<file path="config.mk">
export PLATFORM = asap7
export DESIGN_NAME = flog_post_flat
export DESIGN_NICKNAME = d
export VERILOG_FILES = /design/src/rtl/flog_post_pkg.sv /design/src/rtl/flog_post_if.sv /design/src/rtl/flog_post.sv /design/src/flat_wrapper.sv
export SDC_FILE = /design/constraint.sdc
export NUM_CORES = 1
export LEC_CHECK = 0
export ABC_AREA = 0
export BUFFER_PORTS_ARGS = -buffer_cell BUFx3_ASAP7_75t_R
export CAP_MARGIN = 20
export CORE_AREA = 2 2 23.1 18.1
export CORNER = BC
export CTS_BUF_LIST = BUFx4_ASAP7_75t_R
export DETAILED_ROUTE_END_ITERATION = 6
export DIE_AREA = 0 0 25.1 20.1
export MAX_ROUTING_LAYER = M5
export PLACE_DENSITY = 0.78
export SYNTH_ARGS = -nofsm -noshare
export SYNTH_HDL_FRONTEND = slang
export SYNTH_SLANG_ARGS = --single-unit
</file>
<file path="constraint.sdc">
# times in ps, capacitances in fF
create_clock -name clk -period 770 [get_ports clk]
set_input_delay 38.5 -clock clk [delete_from_list [all_inputs] [get_ports clk]]
set_output_delay 38.5 -clock clk [all_outputs]
set_load 10 [all_outputs]
</file>
<file path="src/rtl/flog_post_pkg.sv">
// Shared constants and types for the bfloat16 log post-processing stage.
package flog_post_pkg;

    localparam int OUT_WIDTH_PHILO = 16;
    localparam int BF16_EXP_W      = 8;
    localparam int BF16_BIAS       = 127;

    // ln(2) in Q0.16
    localparam logic [15:0] LN2_Q16 = 16'hB172;

    typedef enum logic [1:0] {
        IDLE = 2'd0,
        MULT = 2'd1,
        NORM = 2'd2,
        DONE = 2'd3
    } ss_post_t;

endpackage

</file>
<file path="src/rtl/flog_post_if.sv">
// Handshake and data bundle between the log2(mantissa) stage and flog_post.
interface flog_post_if
    import flog_post_pkg::*;
#(
    parameter int FRAC_W = OUT_WIDTH_PHILO,
    parameter int EXP_W  = BF16_EXP_W
) ();

    logic              valid_i;
    logic              ready_o;
    logic [EXP_W-1:0]  exp_i;
    logic [FRAC_W-1:0] frac_i;
    logic              special_i;
    logic [15:0]       special_val_i;
    logic              valid_o;
    logic [15:0]       result_o;

    // Upstream side: presents operands, observes result
    modport master (
        output valid_i, exp_i, frac_i, special_i, special_val_i,
        input  ready_o, valid_o, result_o
    );

    // flog_post side
    modport slave (
        input  valid_i, exp_i, frac_i, special_i, special_val_i,
        output ready_o, valid_o, result_o
    );

endinterface

</file>
<file path="src/rtl/flog_post.sv">
// Final bfloat16 ln(x) stage: combines exponent and log2 fraction into
// fixed-point log2(x), scales by ln2, normalises by iterative left shift
// and packs a truncated bfloat16 result. Special cases bypass the datapath.
module flog_post
    import flog_post_pkg::*;
#(
    parameter int FRAC_W = OUT_WIDTH_PHILO,
    parameter int EXP_W  = BF16_EXP_W,
    parameter int LN2_W  = 16
) (
    input  logic        clk,
    input  logic        rst,
    flog_post_if.slave  bus
);

    localparam int MAG_W = EXP_W + FRAC_W;
    localparam int PW    = MAG_W + LN2_W;
    localparam int SH_W  = $clog2(PW) + 1;

    // Exponent of a product whose MSB already sits at PW-1
    localparam logic [EXP_W-1:0] EXP_TOP = EXP_W'(BF16_BIAS + EXP_W - 1);

    ss_post_t          state_q, state_d;
    logic              sign_q, sign_d;
    logic [MAG_W-1:0]  mag_q, mag_d;
    logic              special_q, special_d;
    logic [15:0]       sval_q, sval_d;
    logic [PW-1:0]     p_q, p_d;
    logic [SH_W-1:0]   sh_q, sh_d;
    logic [15:0]       result_q, result_d;

    logic signed [EXP_W:0]   e_unb;
    logic [EXP_W+FRAC_W:0]   l_raw;

    // State and datapath registers; reset aborts any operation in flight
    always_ff @(posedge clk or negedge rst) begin
        if (!rst) begin
            state_q   <= IDLE;
            sign_q    <= 1'b0;
            mag_q     <= '0;
            special_q <= 1'b0;
            sval_q    <= '0;
            p_q       <= '0;
            sh_q      <= '0;
            result_q  <= '0;
        end else begin
            state_q   <= state_d;
            sign_q    <= sign_d;
            mag_q     <= mag_d;
            special_q <= special_d;
            sval_q    <= sval_d;
            p_q       <= p_d;
            sh_q      <= sh_d;
            result_q  <= result_d;
        end
    end

    // Next-state, datapath updates and handshake outputs
    always_comb begin
        state_d   = state_q;
        sign_d    = sign_q;
        mag_d     = mag_q;
        special_d = special_q;
        sval_d    = sval_q;
        p_d       = p_q;
        sh_d      = sh_q;
        result_d  = result_q;

        // Signed fixed-point log2(x); magnitude fits MAG_W since |exp-127| <= 127
        e_unb = $signed({1'b0, bus.exp_i}) - $signed((EXP_W + 1)'(BF16_BIAS));
        l_raw = {e_unb, bus.frac_i};

        bus.ready_o  = (state_q == IDLE);
        bus.valid_o  = (state_q == DONE);
        bus.result_o = result_q;

        case (state_q)
            IDLE: begin
                if (bus.valid_i) begin
                    sign_d    = l_raw[EXP_W+FRAC_W];
                    mag_d     = l_raw[EXP_W+FRAC_W] ? (~l_raw[MAG_W-1:0] + 1'b1)
                                                    : l_raw[MAG_W-1:0];
                    special_d = bus.special_i;
                    sval_d    = bus.special_val_i;
                    state_d   = MULT;
                end
            end
            MULT: begin
                p_d  = {{LN2_W{1'b0}}, mag_q} * {{MAG_W{1'b0}}, LN2_Q16};
                sh_d = '0;
                if (special_q) begin
                    result_d = sval_q;
                    state_d  = DONE;
                end else if (mag_q == '0) begin
                    result_d = 16'h0000;
                    state_d  = DONE;
                end else begin
                    state_d  = NORM;
                end
            end
            NORM: begin
                if (!p_q[PW-1]) begin
                    p_d  = p_q << 1;
                    sh_d = sh_q + 1'b1;
                end else begin
                    result_d = {sign_q, EXP_TOP - EXP_W'(sh_q), p_q[PW-2 -: 7]};
                    state_d  = DONE;
                end
            end
            DONE: begin
                state_d = IDLE;
            end
            default: begin
                state_d = IDLE;
            end
        endcase
    end

endmodule
</file>
<file path="src/flat_wrapper.sv">
// flat-port wrapper written by rule: the top's interface ports become plain ports
module flog_post_flat import flog_post_pkg::*;
#(
    parameter int FRAC_W = OUT_WIDTH_PHILO,
    parameter int EXP_W  = BF16_EXP_W,
    parameter int LN2_W  = 16
)
  (clk, rst, bus_valid_i, bus_exp_i, bus_frac_i, bus_special_i, bus_special_val_i, bus_ready_o, bus_valid_o, bus_result_o);
  flog_post_if #(.FRAC_W(FRAC_W), .EXP_W(EXP_W)) bus_i ();
  input  logic clk;
  input  logic rst;
  input wire logic [$bits(bus_i.valid_i)-1:0] bus_valid_i;
  input wire logic [$bits(bus_i.exp_i)-1:0] bus_exp_i;
  input wire logic [$bits(bus_i.frac_i)-1:0] bus_frac_i;
  input wire logic [$bits(bus_i.special_i)-1:0] bus_special_i;
  input wire logic [$bits(bus_i.special_val_i)-1:0] bus_special_val_i;
  output wire logic [$bits(bus_i.ready_o)-1:0] bus_ready_o;
  output wire logic [$bits(bus_i.valid_o)-1:0] bus_valid_o;
  output wire logic [$bits(bus_i.result_o)-1:0] bus_result_o;
  assign bus_i.valid_i = bus_valid_i;
  assign bus_i.exp_i = bus_exp_i;
  assign bus_i.frac_i = bus_frac_i;
  assign bus_i.special_i = bus_special_i;
  assign bus_i.special_val_i = bus_special_val_i;
  assign bus_ready_o = bus_i.ready_o;
  assign bus_valid_o = bus_i.valid_o;
  assign bus_result_o = bus_i.result_o;
  flog_post #(.FRAC_W(FRAC_W), .EXP_W(EXP_W), .LN2_W(LN2_W)) u_core (.clk(clk), .rst(rst), .bus(bus_i));
endmodule
</file>
## Word-level counts from Yosys, hierarchy flattened

Cells that the tools add are included.

| storage, ports and cells | value |
|---|---|
| bits in registers | 107 |
| bits of input ports | 44 |
| output and inout port bits | 18 |
| logic and storage cells | 43 |

| cells by class | value |
|---|---|
| $add $sub $neg | 4 |
| multiply operators | 1 |
| eq/ne operators | 7 |
| muxes and demuxes | 14 |
| bitwise logic cells | 1 |
| reductions and logical operators | 7 |

Operator list:

| operator | count |
|---|---|
| $pmux W40 S2 | 1 |
| $mux W16 | 3 |
| $mux W40 | 1 |
| $mul A24 B15 Y39 const B | 1 |
| $pmux W16 S2 | 1 |
| $add A24 B1 Y24 const B | 1 |
| $logic_not A24 Y1 | 1 |
| $mux W24 | 1 |
| $not A24 Y24 | 1 |
| $pmux W7 S2 | 1 |
| $sub A8 B7 Y9 const B | 1 |
| $pmux W2 S4 | 1 |
| $sub A8 B7 Y8 const A | 1 |
| $add A7 B1 Y7 const B | 1 |
| $mux W7 | 1 |
| $mux W2 | 3 |
| $reduce_and A2 Y1 | 3 |
| $eq A2 B2 Y1 const B | 2 |
| $ne A2 B2 Y1 const B | 2 |
| $ne A3 B1 Y1 const B | 1 |
| $reduce_and A3 Y1 | 1 |
| $eq A2 B1 Y1 const B | 1 |
| $logic_not A2 Y1 | 1 |
| $ne A2 B1 Y1 const B | 1 |
| other kinds (2) | 2 |

## Longest topological paths before layout

Gate-level depths: netlist of the first run.

| depth | value |
|---|---|
| depth in word-level cells | 4 |
| mapped depth | 22 |
| gate-level depth less buffers | 19 |

## Worst setup path before layout of the first run

Ideal clock, no wire load.

| timing path | value |
|---|---|
| kind | reg2reg |
| start point | register u_core.mag_q[14] |
| end point | register u_core.p_q[36] |
| library setup time | 14.8 ps |
| data arrival time | 583.3 ps |
| data required time | 755.2 ps |
| path slack | 171.9 ps |
| stages on the path, launching flop included | 20 |
| buffers on the path | 1 |
| clock period less this slack | 598.1 ps |
| cell sequence | DFFASRHQNx1 -> BUFx2 -> INVx1 -> FAx1 -> FAx1 -> XOR2x2 -> FAx1 -> INVx1 -> FAx1 -> XNOR2x2 -> XOR2x2 -> NAND2x1 -> OR3x1 -> OA21x2 -> OR3x1 -> OA211x2 -> OAI21x1 -> AO221x1 -> OR2x2 -> AND3x1 |

| on the way | value |
|---|---|
| cells in the longest elaborated chain, start to end | 2 |

RTL lines:

| item | line | RTL |
|---|---|---|
| from (decl) | flog_post.sv:25 | `logic [MAG_W-1:0] mag_q, mag_d;` |
| from (signal assigned) | flog_post.sv:49 | `mag_q <= mag_d;` |
| $mul A24 B15 Y39 | flog_post.sv:89 | `p_d = {{LN2_W{1'b0}}, mag_q} * {{MAG_W{1'b0}}, LN2_Q16};` |
| $pmux W40 S2 | flog_post.sv:77 | `case (state_q)` |
| to (signal assigned) | flog_post.sv:52 | `p_q <= p_d;` |
| to (decl) | flog_post.sv:28 | `logic [PW-1:0] p_q, p_d;` |

Every way passes these cells.
A chain may end at the register's enable or synchronous reset.

## Worst setup path after layout of the first run

| timing path | value |
|---|---|
| start point | register u_core.mag_q[15] |
| end point | register u_core.p_q[37] |

Same word-level chain as after synthesis.

==> impl_metrics.env, run 1 <==
export IMPL_rrSetupSlack_ps=123
export IMPL_die_x_um=25.10
export IMPL_yosys_top_cells_count="209 x INVx1, 118 x FAx1, 106 x DFFASRHQNx1"
export IMPL_clk_pin_slew_ps=27
export IMPL_port_buffers=61
export IMPL_status="finished, final reports clean"
export IMPL_htreeDepth=3
export IMPL_ff2ff_path_depth=18
export IMPL_synth_flop_cell="DFFASRHQNx1"
export IMPL_dieArea_um2=504.5
export IMPL_grt_pass1_vias=11740
export IMPL_setup_worst_path_start_class="flop"
export IMPL_seq_area_frac_synth=0.2213
export IMPL_vias=12500
export IMPL_wl_m4_um=405
export IMPL_setup_viol=0
export IMPL_path_class="reg2reg"
export IMPL_cp_end_kind="flop"
export IMPL_worst_path_max_delay_cell="FAx1"
export IMPL_slew_headroom=0.4825
export IMPL_cpPeakStageDelay_ps=96
export IMPL_nets=1723
export IMPL_wl_m2_um=1313
export IMPL_netlist_area_leader_share=0.2213
export IMPL_final_hold_viol_count=0
export IMPL_wl_um=3583
export IMPL_fillers=1718
export IMPL_num_antenna_cells=0
export IMPL_cts_repair_resized=0
export IMPL_tritoncts="done"
export IMPL_grt_pass1_wl_um=5792
export IMPL_syn_area_per_cell_um2=0.1279
export IMPL_tritoncts_num_buffers=9
export IMPL_core_area_um2=334.6
export IMPL_first_pass_iters=4
export IMPL_dp_hpwl_um=2898
export IMPL_rsz0062_at_grt="no"
export IMPL_crit_fanout=8
export IMPL_drtIter0Drc=383
export IMPL_r2r_end="u_core.p_q[37]"
export IMPL_synthCells=1420
export IMPL_cts_hold_buf=20
export IMPL_post_cts_setup_buffer_count=0
export IMPL_gp_congestion=0.6990
export IMPL_holdPathStages=3
export IMPL_maxCapViolCount=0
export IMPL_synth_top_area_cell="DFFASRHQNx1"
export IMPL_clk_latency_ps=54
export IMPL_post_route_min_period_ps=646.7
export IMPL_crit_arrival_ps=699
export IMPL_routed_wl_m3_um=1779
export IMPL_ys_seq_elements=106
export IMPL_vias_per_cell=7.425
export IMPL_grt_max_degree=58
export IMPL_cts_root_buf="BUFx4"
export IMPL_rows=59
export IMPL_finalMaxSlewViolations=0
export IMPL_clock_path_buffers=2
export IMPL_async_flop_share=1.000
export IMPL_yosys_top_cells_area="DFFASRHQNx1 22%, FAx1 13%, XNOR2x2 8.7%, XOR2x2 6.2%, INVx1 5.0%"
export IMPL_area_growth_pct=7.226
export IMPL_boundaryPins=62
export IMPL_tns_ps=0
export IMPL_drive_gt1_frac=0.3391
export IMPL_crit_chain="INVx1 > FAx1 > FAx1 > XOR2x2 > FAx1 > INVx1 > FAx1 > XNOR2x2 > XNOR2x2 > AND2x2 > AND2x2 > AND3x1 > INVx1 > AO21x1 > AO21x1 > AO22x1 > OR4x1 > AND3x1"
export IMPL_required_ps=822
export IMPL_die_y_um=20.10
export IMPL_max_freq_mhz=1546
export IMPL_globalRoute_totalOverflow=0
export IMPL_worstHoldEndpoint="u_core.sval_q[7]"
export IMPL_synth_area_um2=181.6
export IMPL_hp_start="bus_special_val_i[7]"
export IMPL_r2r_start="u_core.mag_q[15]"
export IMPL_tightest_slew_ps=165.6
export IMPL_min_period_over_period=0.8398
export IMPL_initial_core_util=0.5427
export IMPL_ys_warn_count=1
export IMPL_min_path_type="in2reg"
export IMPL_skew_ps=3.959
export IMPL_drc_errors=0
export IMPL_cts_sinks=106
export IMPL_yosysMostFrequentCell="INVx1"
export IMPL_route_detailed_wl_per_inst_um=2.128
export IMPL_critPathMostFrequentCell="FAx1"
export IMPL_ys_types=40
export IMPL_gr_usage_all_layers=0.1117
export IMPL_ant_nets=0
-- metal layers --
metal / vias to the layer above / GRT usage / part of all wire
M1: 4572 / - / -
M2: 7098 / 0.2065 / 0.37
M3: 767 / 0.1729 / 0.50
M4: 66 / 0.02173 / 0.11
M5: 0 / 0.01596 / 0.024
M6: 0 / - / 0
M7: - / - / 0
-- stage by stage --
step,std cells,worst slack [ps],utilization,cell area (um^2),hold WS [ps]
2_1_floorplan,1525,171.9,-,186.2,21.60
3_3_place_gp,1644,142.1,0.5694,190.5,38.85
3_5_place_dp,1645,129.3,0.5701,190.8,38.71
4_1_cts,1681,125.6,0.5812,194.5,0.7163
5_1_grt,1684,101.6,0.5819,194.7,0.1929
6_report,1684,123.3,0.5819,194.7,4.095
-- critical path: cells and delay by family, from the launching register on --
kind                       cells  cell delay, ps
buffers and inverters          3              67
DFF                            1              70
adders and majority gates      4             251
and+or+nand+nor                5              92
AOI/OAI and AO/OA              3              65
xor gates and xnor gates       3              96
-- final cells by class --
type / count / area [um^2] / area share
clock buffer: 9 / 0.9185 / 0.004717
inverter: 209 / 9.142 / 0.04695
clock inverter: 7 / 1.341 / 0.006889
timing repair buffer: 87 / 7.421 / 0.03811
sequential: 106 / 40.18 / 0.2064
multi-input combinational: 1042 / 127.6 / 0.6555
tap: 118 / 3.441 / 0.01767
tie: 106 / 4.636 / 0.02381
-- cells by family after synthesis --
logic type | Yosys count | share of synthesized area
buffers and inverters | 271 | 0.07571
AND/OR/NAND/NOR | 395 | 0.1995
flip-flops | 106 | 0.2213
adder cells (fa/ha/maj) | 140 | 0.1485
AO/OA/AOI/OAI | 338 | 0.2054
other | 1 | 0.0002409
XOR/XNOR | 169 | 0.1493
-- cell usage in the layout, fill, tap and decap left out, types with 63 or more instances in the layout --
master / instances
FAx1: 118
TIEHIx1: 106
AND2x2: 63
OA21x2: 86
NOR2x1: 79
INVx1: 209
AOI21x1: 76
XOR2x2: 70
DFFASRHQNx1: 106
AO21x1: 82
BUFx3: 63
XNOR2x2: 98
-- state kept, by name, summed over array words and instances, names as in the netlist --
| signal | count |
|---|---|
| u_core.bus.result_o | 16 |
| u_core.mag_q | 24 |
| u_core.p_q | 39 |
| u_core.sh_q | 7 |
| u_core.sign_q | 1 |
| u_core.special_q | 1 |
| u_core.state_q | 2 |
| u_core.sval_q | 16 |
-- worst max path at each step --
stage,slack [ps],cells after the start,endpoint,start
finish,123,18,u_core.p_q[37],u_core.mag_q[15]
global route,102,18,u_core.p_q[37],u_core.mag_q[15]
CTS,126,18,u_core.p_q[37],u_core.mag_q[15]
detailed placement,129,18,u_core.p_q[37],u_core.mag_q[15]
global placement,142,18,u_core.p_q[37],u_core.mag_q[15]
floorplan,172,19,u_core.p_q[36],u_core.mag_q[14]
Power of run 1 is left out: the tool's default activity adds up to more than one toggle a clock period on the data nets, which glitch-free logic cannot reach.
==> run 2, diff against run 1 <==
--- a/config.mk
+++ b/config.mk
@@ -14,7 +14,7 @@
 export DETAILED_ROUTE_END_ITERATION = 6
 export DIE_AREA = 0 0 25.1 20.1
 export MAX_ROUTING_LAYER = M5
-export PLACE_DENSITY = 0.78
+export PLACE_DENSITY = 0.81
 export SYNTH_ARGS = -nofsm -noshare
 export SYNTH_HDL_FRONTEND = slang
 export SYNTH_SLANG_ARGS = --single-unit
==> constraint.sdc (replaced) <==
# times in ps, capacitances in fF
create_clock -name clk -period 553 [get_ports clk]
set_input_delay 27.65 -clock clk [delete_from_list [all_inputs] [get_ports clk]]
set_output_delay 27.65 -clock clk [all_outputs]
set_load 10 [all_outputs]
==> run 2 against run 1 <==
  * The run now ends with hold timing, setup timing unresolved
  * Cell area rose by 6.9%
  * Die area is the same
  * Via count increased by 5.7%
  * Routed wire length grew 1.9%
  * Fmax grew 16%
  * Sequential share of layout area is 1.3 points lower
  * Core utilization grew 4.0 points
  * Setup slack worse by 130 ps
  * Sequential cell count unchanged
  * Largest cell class unchanged
==> impl_metrics.env, run 2 (synthesized netlist as in run 1, its figures left out) <==
export IMPL_ant_nets=0
export IMPL_setup_viol=3
export IMPL_skew_ps=5.907
export IMPL_violations="hold timing, setup timing"
export IMPL_fillers=1577
export IMPL_grt_pass1_wl_um=5832
export IMPL_max_freq_mhz=1795
export IMPL_layout_commonest_cell="INVx1"
export IMPL_port_buffers=61
export IMPL_post_route_min_period_ps=557.1
export IMPL_drive_gt1_frac=0.4063
export IMPL_slew_headroom=0.4483
export IMPL_r2r_start="u_core.mag_q[14]"
export IMPL_num_antenna_cells=0
export IMPL_crit_fanout=5
export IMPL_rrSetupSlack_ps=-4
export IMPL_ff2ff_path_depth=20
export IMPL_wl_m2_um=1305
export IMPL_boundaryPins=62
export IMPL_min_path_type="in2async"
export IMPL_status="finished, violations left"
export IMPL_clk_latency_ps=55
export IMPL_wl_m4_um=425
export IMPL_vias_per_cell=7.220
export IMPL_timing_hold_ws_ps=-0.4389
export IMPL_cts_root_buf="BUFx4"
export IMPL_dieArea_um2=504.5
export IMPL_tightest_slew_ps=176.5
export IMPL_core_area_um2=334.6
export IMPL_setup_worst_path_start_class="flop"
export IMPL_clk_pin_slew_ps=26
export IMPL_wl_um=3650
export IMPL_rsz0062_at_grt="yes"
export IMPL_largest_reg_flops=39
export IMPL_rows=59
export IMPL_gp_congestion=0.6698
export IMPL_dp_hpwl_um=2902
export IMPL_regMostFlops="u_core.p_q"
export IMPL_grt_pass1_vias=12060
export IMPL_first_pass_iters=6
export IMPL_htreeDepth=3
export IMPL_die_y_um=20.10
export IMPL_required_ps=594
export IMPL_gr_usage_all_layers=0.1112
export IMPL_crit_arrival_ps=598
export IMPL_tns_ps=-6.315
export IMPL_maxCapViolCount=0
export IMPL_tritoncts_num_buffers=9
export IMPL_r2r_end="u_core.p_q[36]"
export IMPL_final_cell_mix="196 x INVx1, 172 x BUFx3, 118 x FAx1"
export IMPL_finalMaxSlewViolations=0
export IMPL_cts_sinks=106
export IMPL_area_growth_pct=14.64
export IMPL_drtIter0Drc=362
export IMPL_reg_top3="u_core.p_q x39, u_core.mag_q x24"
export IMPL_globalRoute_totalOverflow=0
export IMPL_final_hold_viol_count=1
export IMPL_min_period_over_period=1.007
export IMPL_grt_max_degree=62
export IMPL_setup_slack_ps=-4.060
export IMPL_cp_end_kind="flop"
export IMPL_path_class="reg2reg"
export IMPL_tritoncts="done"
export IMPL_vias=13220
export IMPL_die_x_um=25.10
export IMPL_routed_wl_m3_um=1834
export IMPL_initial_core_util=0.5427
export IMPL_clock_path_buffers=2
export IMPL_nets=1871
export IMPL_route_detailed_wl_per_inst_um=1.993
export IMPL_drc_errors=0
==> run 2: changes by cell type in the layout (fill, tap and decap cells not counted), moves of 3 or more <==
cell    delta
BUFx3    +109
BUFx2     +33
INVx1     -13
INVx3      +6
BUFx6f     +5
INVx2      +4
INVx5      +3
==> run 2: how the worst max path moves through the flow <==
stage	to	slack, ps	from
2_1_floorplan	u_core.p_q[36]	-4	u_core.mag_q[7]
3_3_place_gp	u_core.p_q[36]	-0.2	u_core.mag_q[14]
3_5_place_dp	u_core.p_q[36]	-11	u_core.mag_q[14]
4_1_cts	u_core.p_q[36]	-4	u_core.mag_q[15]
5_1_grt	u_core.p_q[36]	-18	u_core.mag_q[14]
6_report	u_core.p_q[36]	-4	u_core.mag_q[14]
==> run 2: per-stage QoR <==
| stage | area [um^2] | std cells | utilization | hold WS (ps) | setup slack (ps) |
|---|---|---|---|---|---|
| after floorplan | 186.7 | 1525 | - | 10.75 | -3.701 |
| after global placement | 195.8 | 1698 | 0.5851 | 38.39 | -0.1605 |
| after detailed placement | 196.0 | 1699 | 0.5858 | 38.32 | -10.60 |
| after CTS | 203.6 | 1784 | 0.6084 | 0.1176 | -3.837 |
| after global routing | 208.2 | 1831 | 0.6221 | 0.7531 | -18.28 |
| final | 208.2 | 1831 | 0.6221 | -0.4389 | -4.060 |
==> run 2: final cells by class <==
class	instances	area, um^2	area share
clock buffer	9	0.9185	0.004412
clock inverter	6	1.298	0.006233
inverter	209	9.535	0.04580
multi-input combinational	1042	128.0	0.6147
sequential	106	40.18	0.1930
tap	118	3.441	0.01653
tie	106	4.636	0.02227
timing repair buffer	235	20.21	0.09707
==> run 2: metal layers <==
metal	global-route usage	share of wire	vias up
M1	-	-	4864
M2	0.2072	0.36	7459
M3	0.1726	0.50	831
M4	0.01903	0.12	65
M5	0.01604	0.023	0
M6	-	0	0
M7	-	0	-
==> run 2: critical path, cell delays in order (launching register included) <==
cell and delay [ps]:
DFFASRHQNx1 59, INVx5 16, FAx1 57, FAx1 52
BUFx3 19, XOR2x2 26, FAx1 30, INVx1 14
FAx1 34, BUFx3 18, XNOR2x2 26, XOR2x2 32
NAND2x2 9, OR3x1 21, OA21x2 15, OR3x1 19
OA211x2 30, OAI21x1 9, AO221x1 23, OR2x2 16
AND3x1 17
==> run 2: repair_timing <==
item,CTS,global route
gates resized for setup,1,14
endpoints found under the setup margin,12,19
hold endpoints to repair,60,1
cloned,0,0
pin swaps,8,44
hold buffers,55,1
setup buffers,15,47
Power of run 2 is left out for the same reason.
==> run 3, diff against run 2 <==
--- a/config.mk
+++ b/config.mk
@@ -15,6 +15,7 @@
 export DIE_AREA = 0 0 25.1 20.1
 export MAX_ROUTING_LAYER = M5
 export PLACE_DENSITY = 0.81
+export SLEW_MARGIN = 15
 export SYNTH_ARGS = -nofsm -noshare
 export SYNTH_HDL_FRONTEND = slang
 export SYNTH_SLANG_ARGS = --single-unit
==> constraint.sdc (replaced) <==
# times in ps, capacitances in fF
create_clock -name clk -period 500 [get_ports clk]
set_input_delay 25 -clock clk [delete_from_list [all_inputs] [get_ports clk]]
set_output_delay 25 -clock clk [all_outputs]
set_load 10 [all_outputs]
==> run 3 against run 2 <==
  * The flow finishes with violations (setup timing)
  * Sequential cell count did not move
  * Via count rose by 5.1%
  * Clock skew is 1.7 ps lower
  * Fmax is 4.3% higher
  * Global-route usage is 0.78 points higher
  * Die area is the same
  * Cell area rose by 5.9%
  * Critical path type unchanged
==> impl_metrics.env, run 3 (synthesized netlist as in run 1, its figures left out) <==
export IMPL_status="finished, violations left"
export IMPL_violations="setup timing"
export IMPL_grt_pass1_vias=12970
export IMPL_clk_pin_slew_ps=27
export IMPL_vias_per_cell=7.122
export IMPL_ant_nets=0
export IMPL_skew_ps=4.218
export IMPL_finalNonFillerCells=1950
export IMPL_post_route_util=0.6591
export IMPL_drc_errors=0
export IMPL_route_detailed_wl_per_inst_um=1.996
export IMPL_globalRoute_totalOverflow=0
export IMPL_ff2ff_path_depth=21
export IMPL_dp_cells=1818
export IMPL_tightest_slew_ps=166.0
export IMPL_reg_top3="u_core.p_q x39, u_core.mag_q x24"
export IMPL_rsz0062_at_grt="yes"
export IMPL_r2r_start="u_core.mag_q[15]"
export IMPL_num_antenna_cells=0
export IMPL_first_pass_iters=4
export IMPL_layout_commonest_cell="BUFx3"
export IMPL_finalMaxSlewViolations=0
export IMPL_post_route_min_period_ps=534.2
export IMPL_critPathMostFrequentCell="FAx1"
export IMPL_path_class="reg2reg"
export IMPL_max_freq_mhz=1872
export IMPL_port_buffers=61
export IMPL_cts_sinks=106
export IMPL_cp_end_kind="flop"
export IMPL_worstHoldEndpoint="u_core.sval_q[2]"
export IMPL_final_cell_mix="258 x BUFx3, 184 x INVx1, 118 x FAx1"
export IMPL_slew_headroom=0.4811
export IMPL_die_x_um=25.10
export IMPL_worst_path_max_delay_cell="DFFASRHQNx1"
export IMPL_area_growth_pct=21.45
export IMPL_timing_hold_ws_ps=3.496
export IMPL_dieArea_um2=504.5
export IMPL_setup_worst_path_start_class="flop"
export IMPL_gr_usage_all_layers=0.1190
export IMPL_cpPeakStageDelay_ps=49
export IMPL_critPathTopFamily="adder cells"
export IMPL_clock_path_buffers=2
export IMPL_rows=59
export IMPL_drtIter0Drc=346
export IMPL_fillers=1591
export IMPL_htreeDepth=3
export IMPL_r2r_end="u_core.p_q[27]"
export IMPL_final_hold_viol_count=0
export IMPL_tritoncts="done"
export IMPL_required_ps=539
export IMPL_initial_core_util=0.5427
export IMPL_boundaryPins=62
export IMPL_hp_start="bus_special_val_i[2]"
export IMPL_grt_pass1_wl_um=6244
export IMPL_crit_chain="BUFx6f > INVx6 > FAx1 > FAx1 > BUFx3 > XOR2x2 > FAx1 > INVx1 > FAx1 > BUFx3 > XNOR2x2 > XNOR2x2 > AND2x4 > INVx2 > OA21x2 > AND3x1 > AND3x2 > OA31x2 > XOR2x2 > OA21x2 > AOI21x1"
export IMPL_largest_reg_flops=39
export IMPL_core_area_um2=334.6
export IMPL_setup_viol=19
export IMPL_crit_fanout=4
export IMPL_setup_slack_ps=-34.19
export IMPL_crit_arrival_ps=574
export IMPL_min_path_type="in2reg"
export IMPL_cts_root_buf="BUFx4"
export IMPL_wl_um=3893
export IMPL_vias=13890
export IMPL_die_y_um=20.10
export IMPL_dp_hpwl_um=3071
export IMPL_tritoncts_num_buffers=9
export IMPL_clk_latency_ps=54
export IMPL_holdPathStages=4
export IMPL_nets=1989
export IMPL_rrSetupSlack_ps=-34
export IMPL_grt_max_degree=44
export IMPL_maxCapViolCount=0
export IMPL_stdcell_area_um2=220.5
export IMPL_crit_buf_inv=6
export IMPL_regMostFlops="u_core.p_q"
export IMPL_placed_area_um2=208.1
export IMPL_min_period_over_period=1.068
export IMPL_gp_congestion=0.6581
export IMPL_drive_gt1_frac=0.4552
[run 3: cell types whose count changed in the layout (fill, tap and decap cells not counted), sizes merged]
cell / before / now
CKINVDC: 3 / 4
BUF: 244 / 362
[run 3: worst min-delay path, delay by kind of cell]
kind / cells / cell delay [ps]
buffers and inverters: 3 / 34
AO/OA/AOI/OAI: 1 / 14
[run 3: worst max path at each step]
stage / end / from / cells past startpoint
after floorplan: u_core.p_q[36] / u_core.mag_q[15] / 19
after detailed placement: u_core.p_q[35] / u_core.mag_q[15] / 17
after CTS: u_core.p_q[36] / u_core.mag_q[13] / 19
after global placement: u_core.p_q[35] / u_core.mag_q[15] / 17
after global routing: u_core.p_q[35] / u_core.mag_q[15] / 21
final: u_core.p_q[27] / u_core.mag_q[15] / 21
[run 3: per-stage QoR]
stage / TNS [ps] / worst slack [ps]
finish: -432.0 / -34.19
CTS: -241.4 / -25.88
detailed placement: -563.1 / -41.76
global route: -768.3 / -50.70
global placement: -403.5 / -35.37
floorplan: -665.1 / -51.93
[run 3: what timing repair did]
item,in CTS,in global routing
hold buffers,69,2
setup buffers,32,13
gates resized for setup,6,13
hold endpoints to repair,79,2
pin swaps,47,40
setup endpoints to repair,22,22
[run 3: layout make-up]
| cell class | count | area [um^2] | share of cell area |
|---|---|---|---|
| Clock buffer | 9 | 0.9185 | 0.004165 |
| Clock inverter | 7 | 1.618 | 0.007338 |
| Inverter | 209 | 9.812 | 0.04449 |
| Multi-Input combinational cell | 1042 | 128.5 | 0.5827 |
| Sequential cell | 106 | 40.18 | 0.1822 |
| Tap cell | 118 | 3.441 | 0.01560 |
| Tie cell | 106 | 4.636 | 0.02102 |
| Timing Repair Buffer | 353 | 31.42 | 0.1425 |
[run 3: per-layer routing]
| metal | global-route usage | vias up | routed length, um |
|---|---|---|---|
| M2 | 0.2205 | 7785 | 1368 |
| M7 | - | - | 0 |
| M3 | 0.1903 | 931 | 1984 |
| M1 | - | 5097 | - |
| M4 | 0.01639 | 74 | 452 |
| M6 | - | 0 | 0 |
| M5 | 0.01518 | 0 | 88 |
Power of run 3 is left out for the same reason.
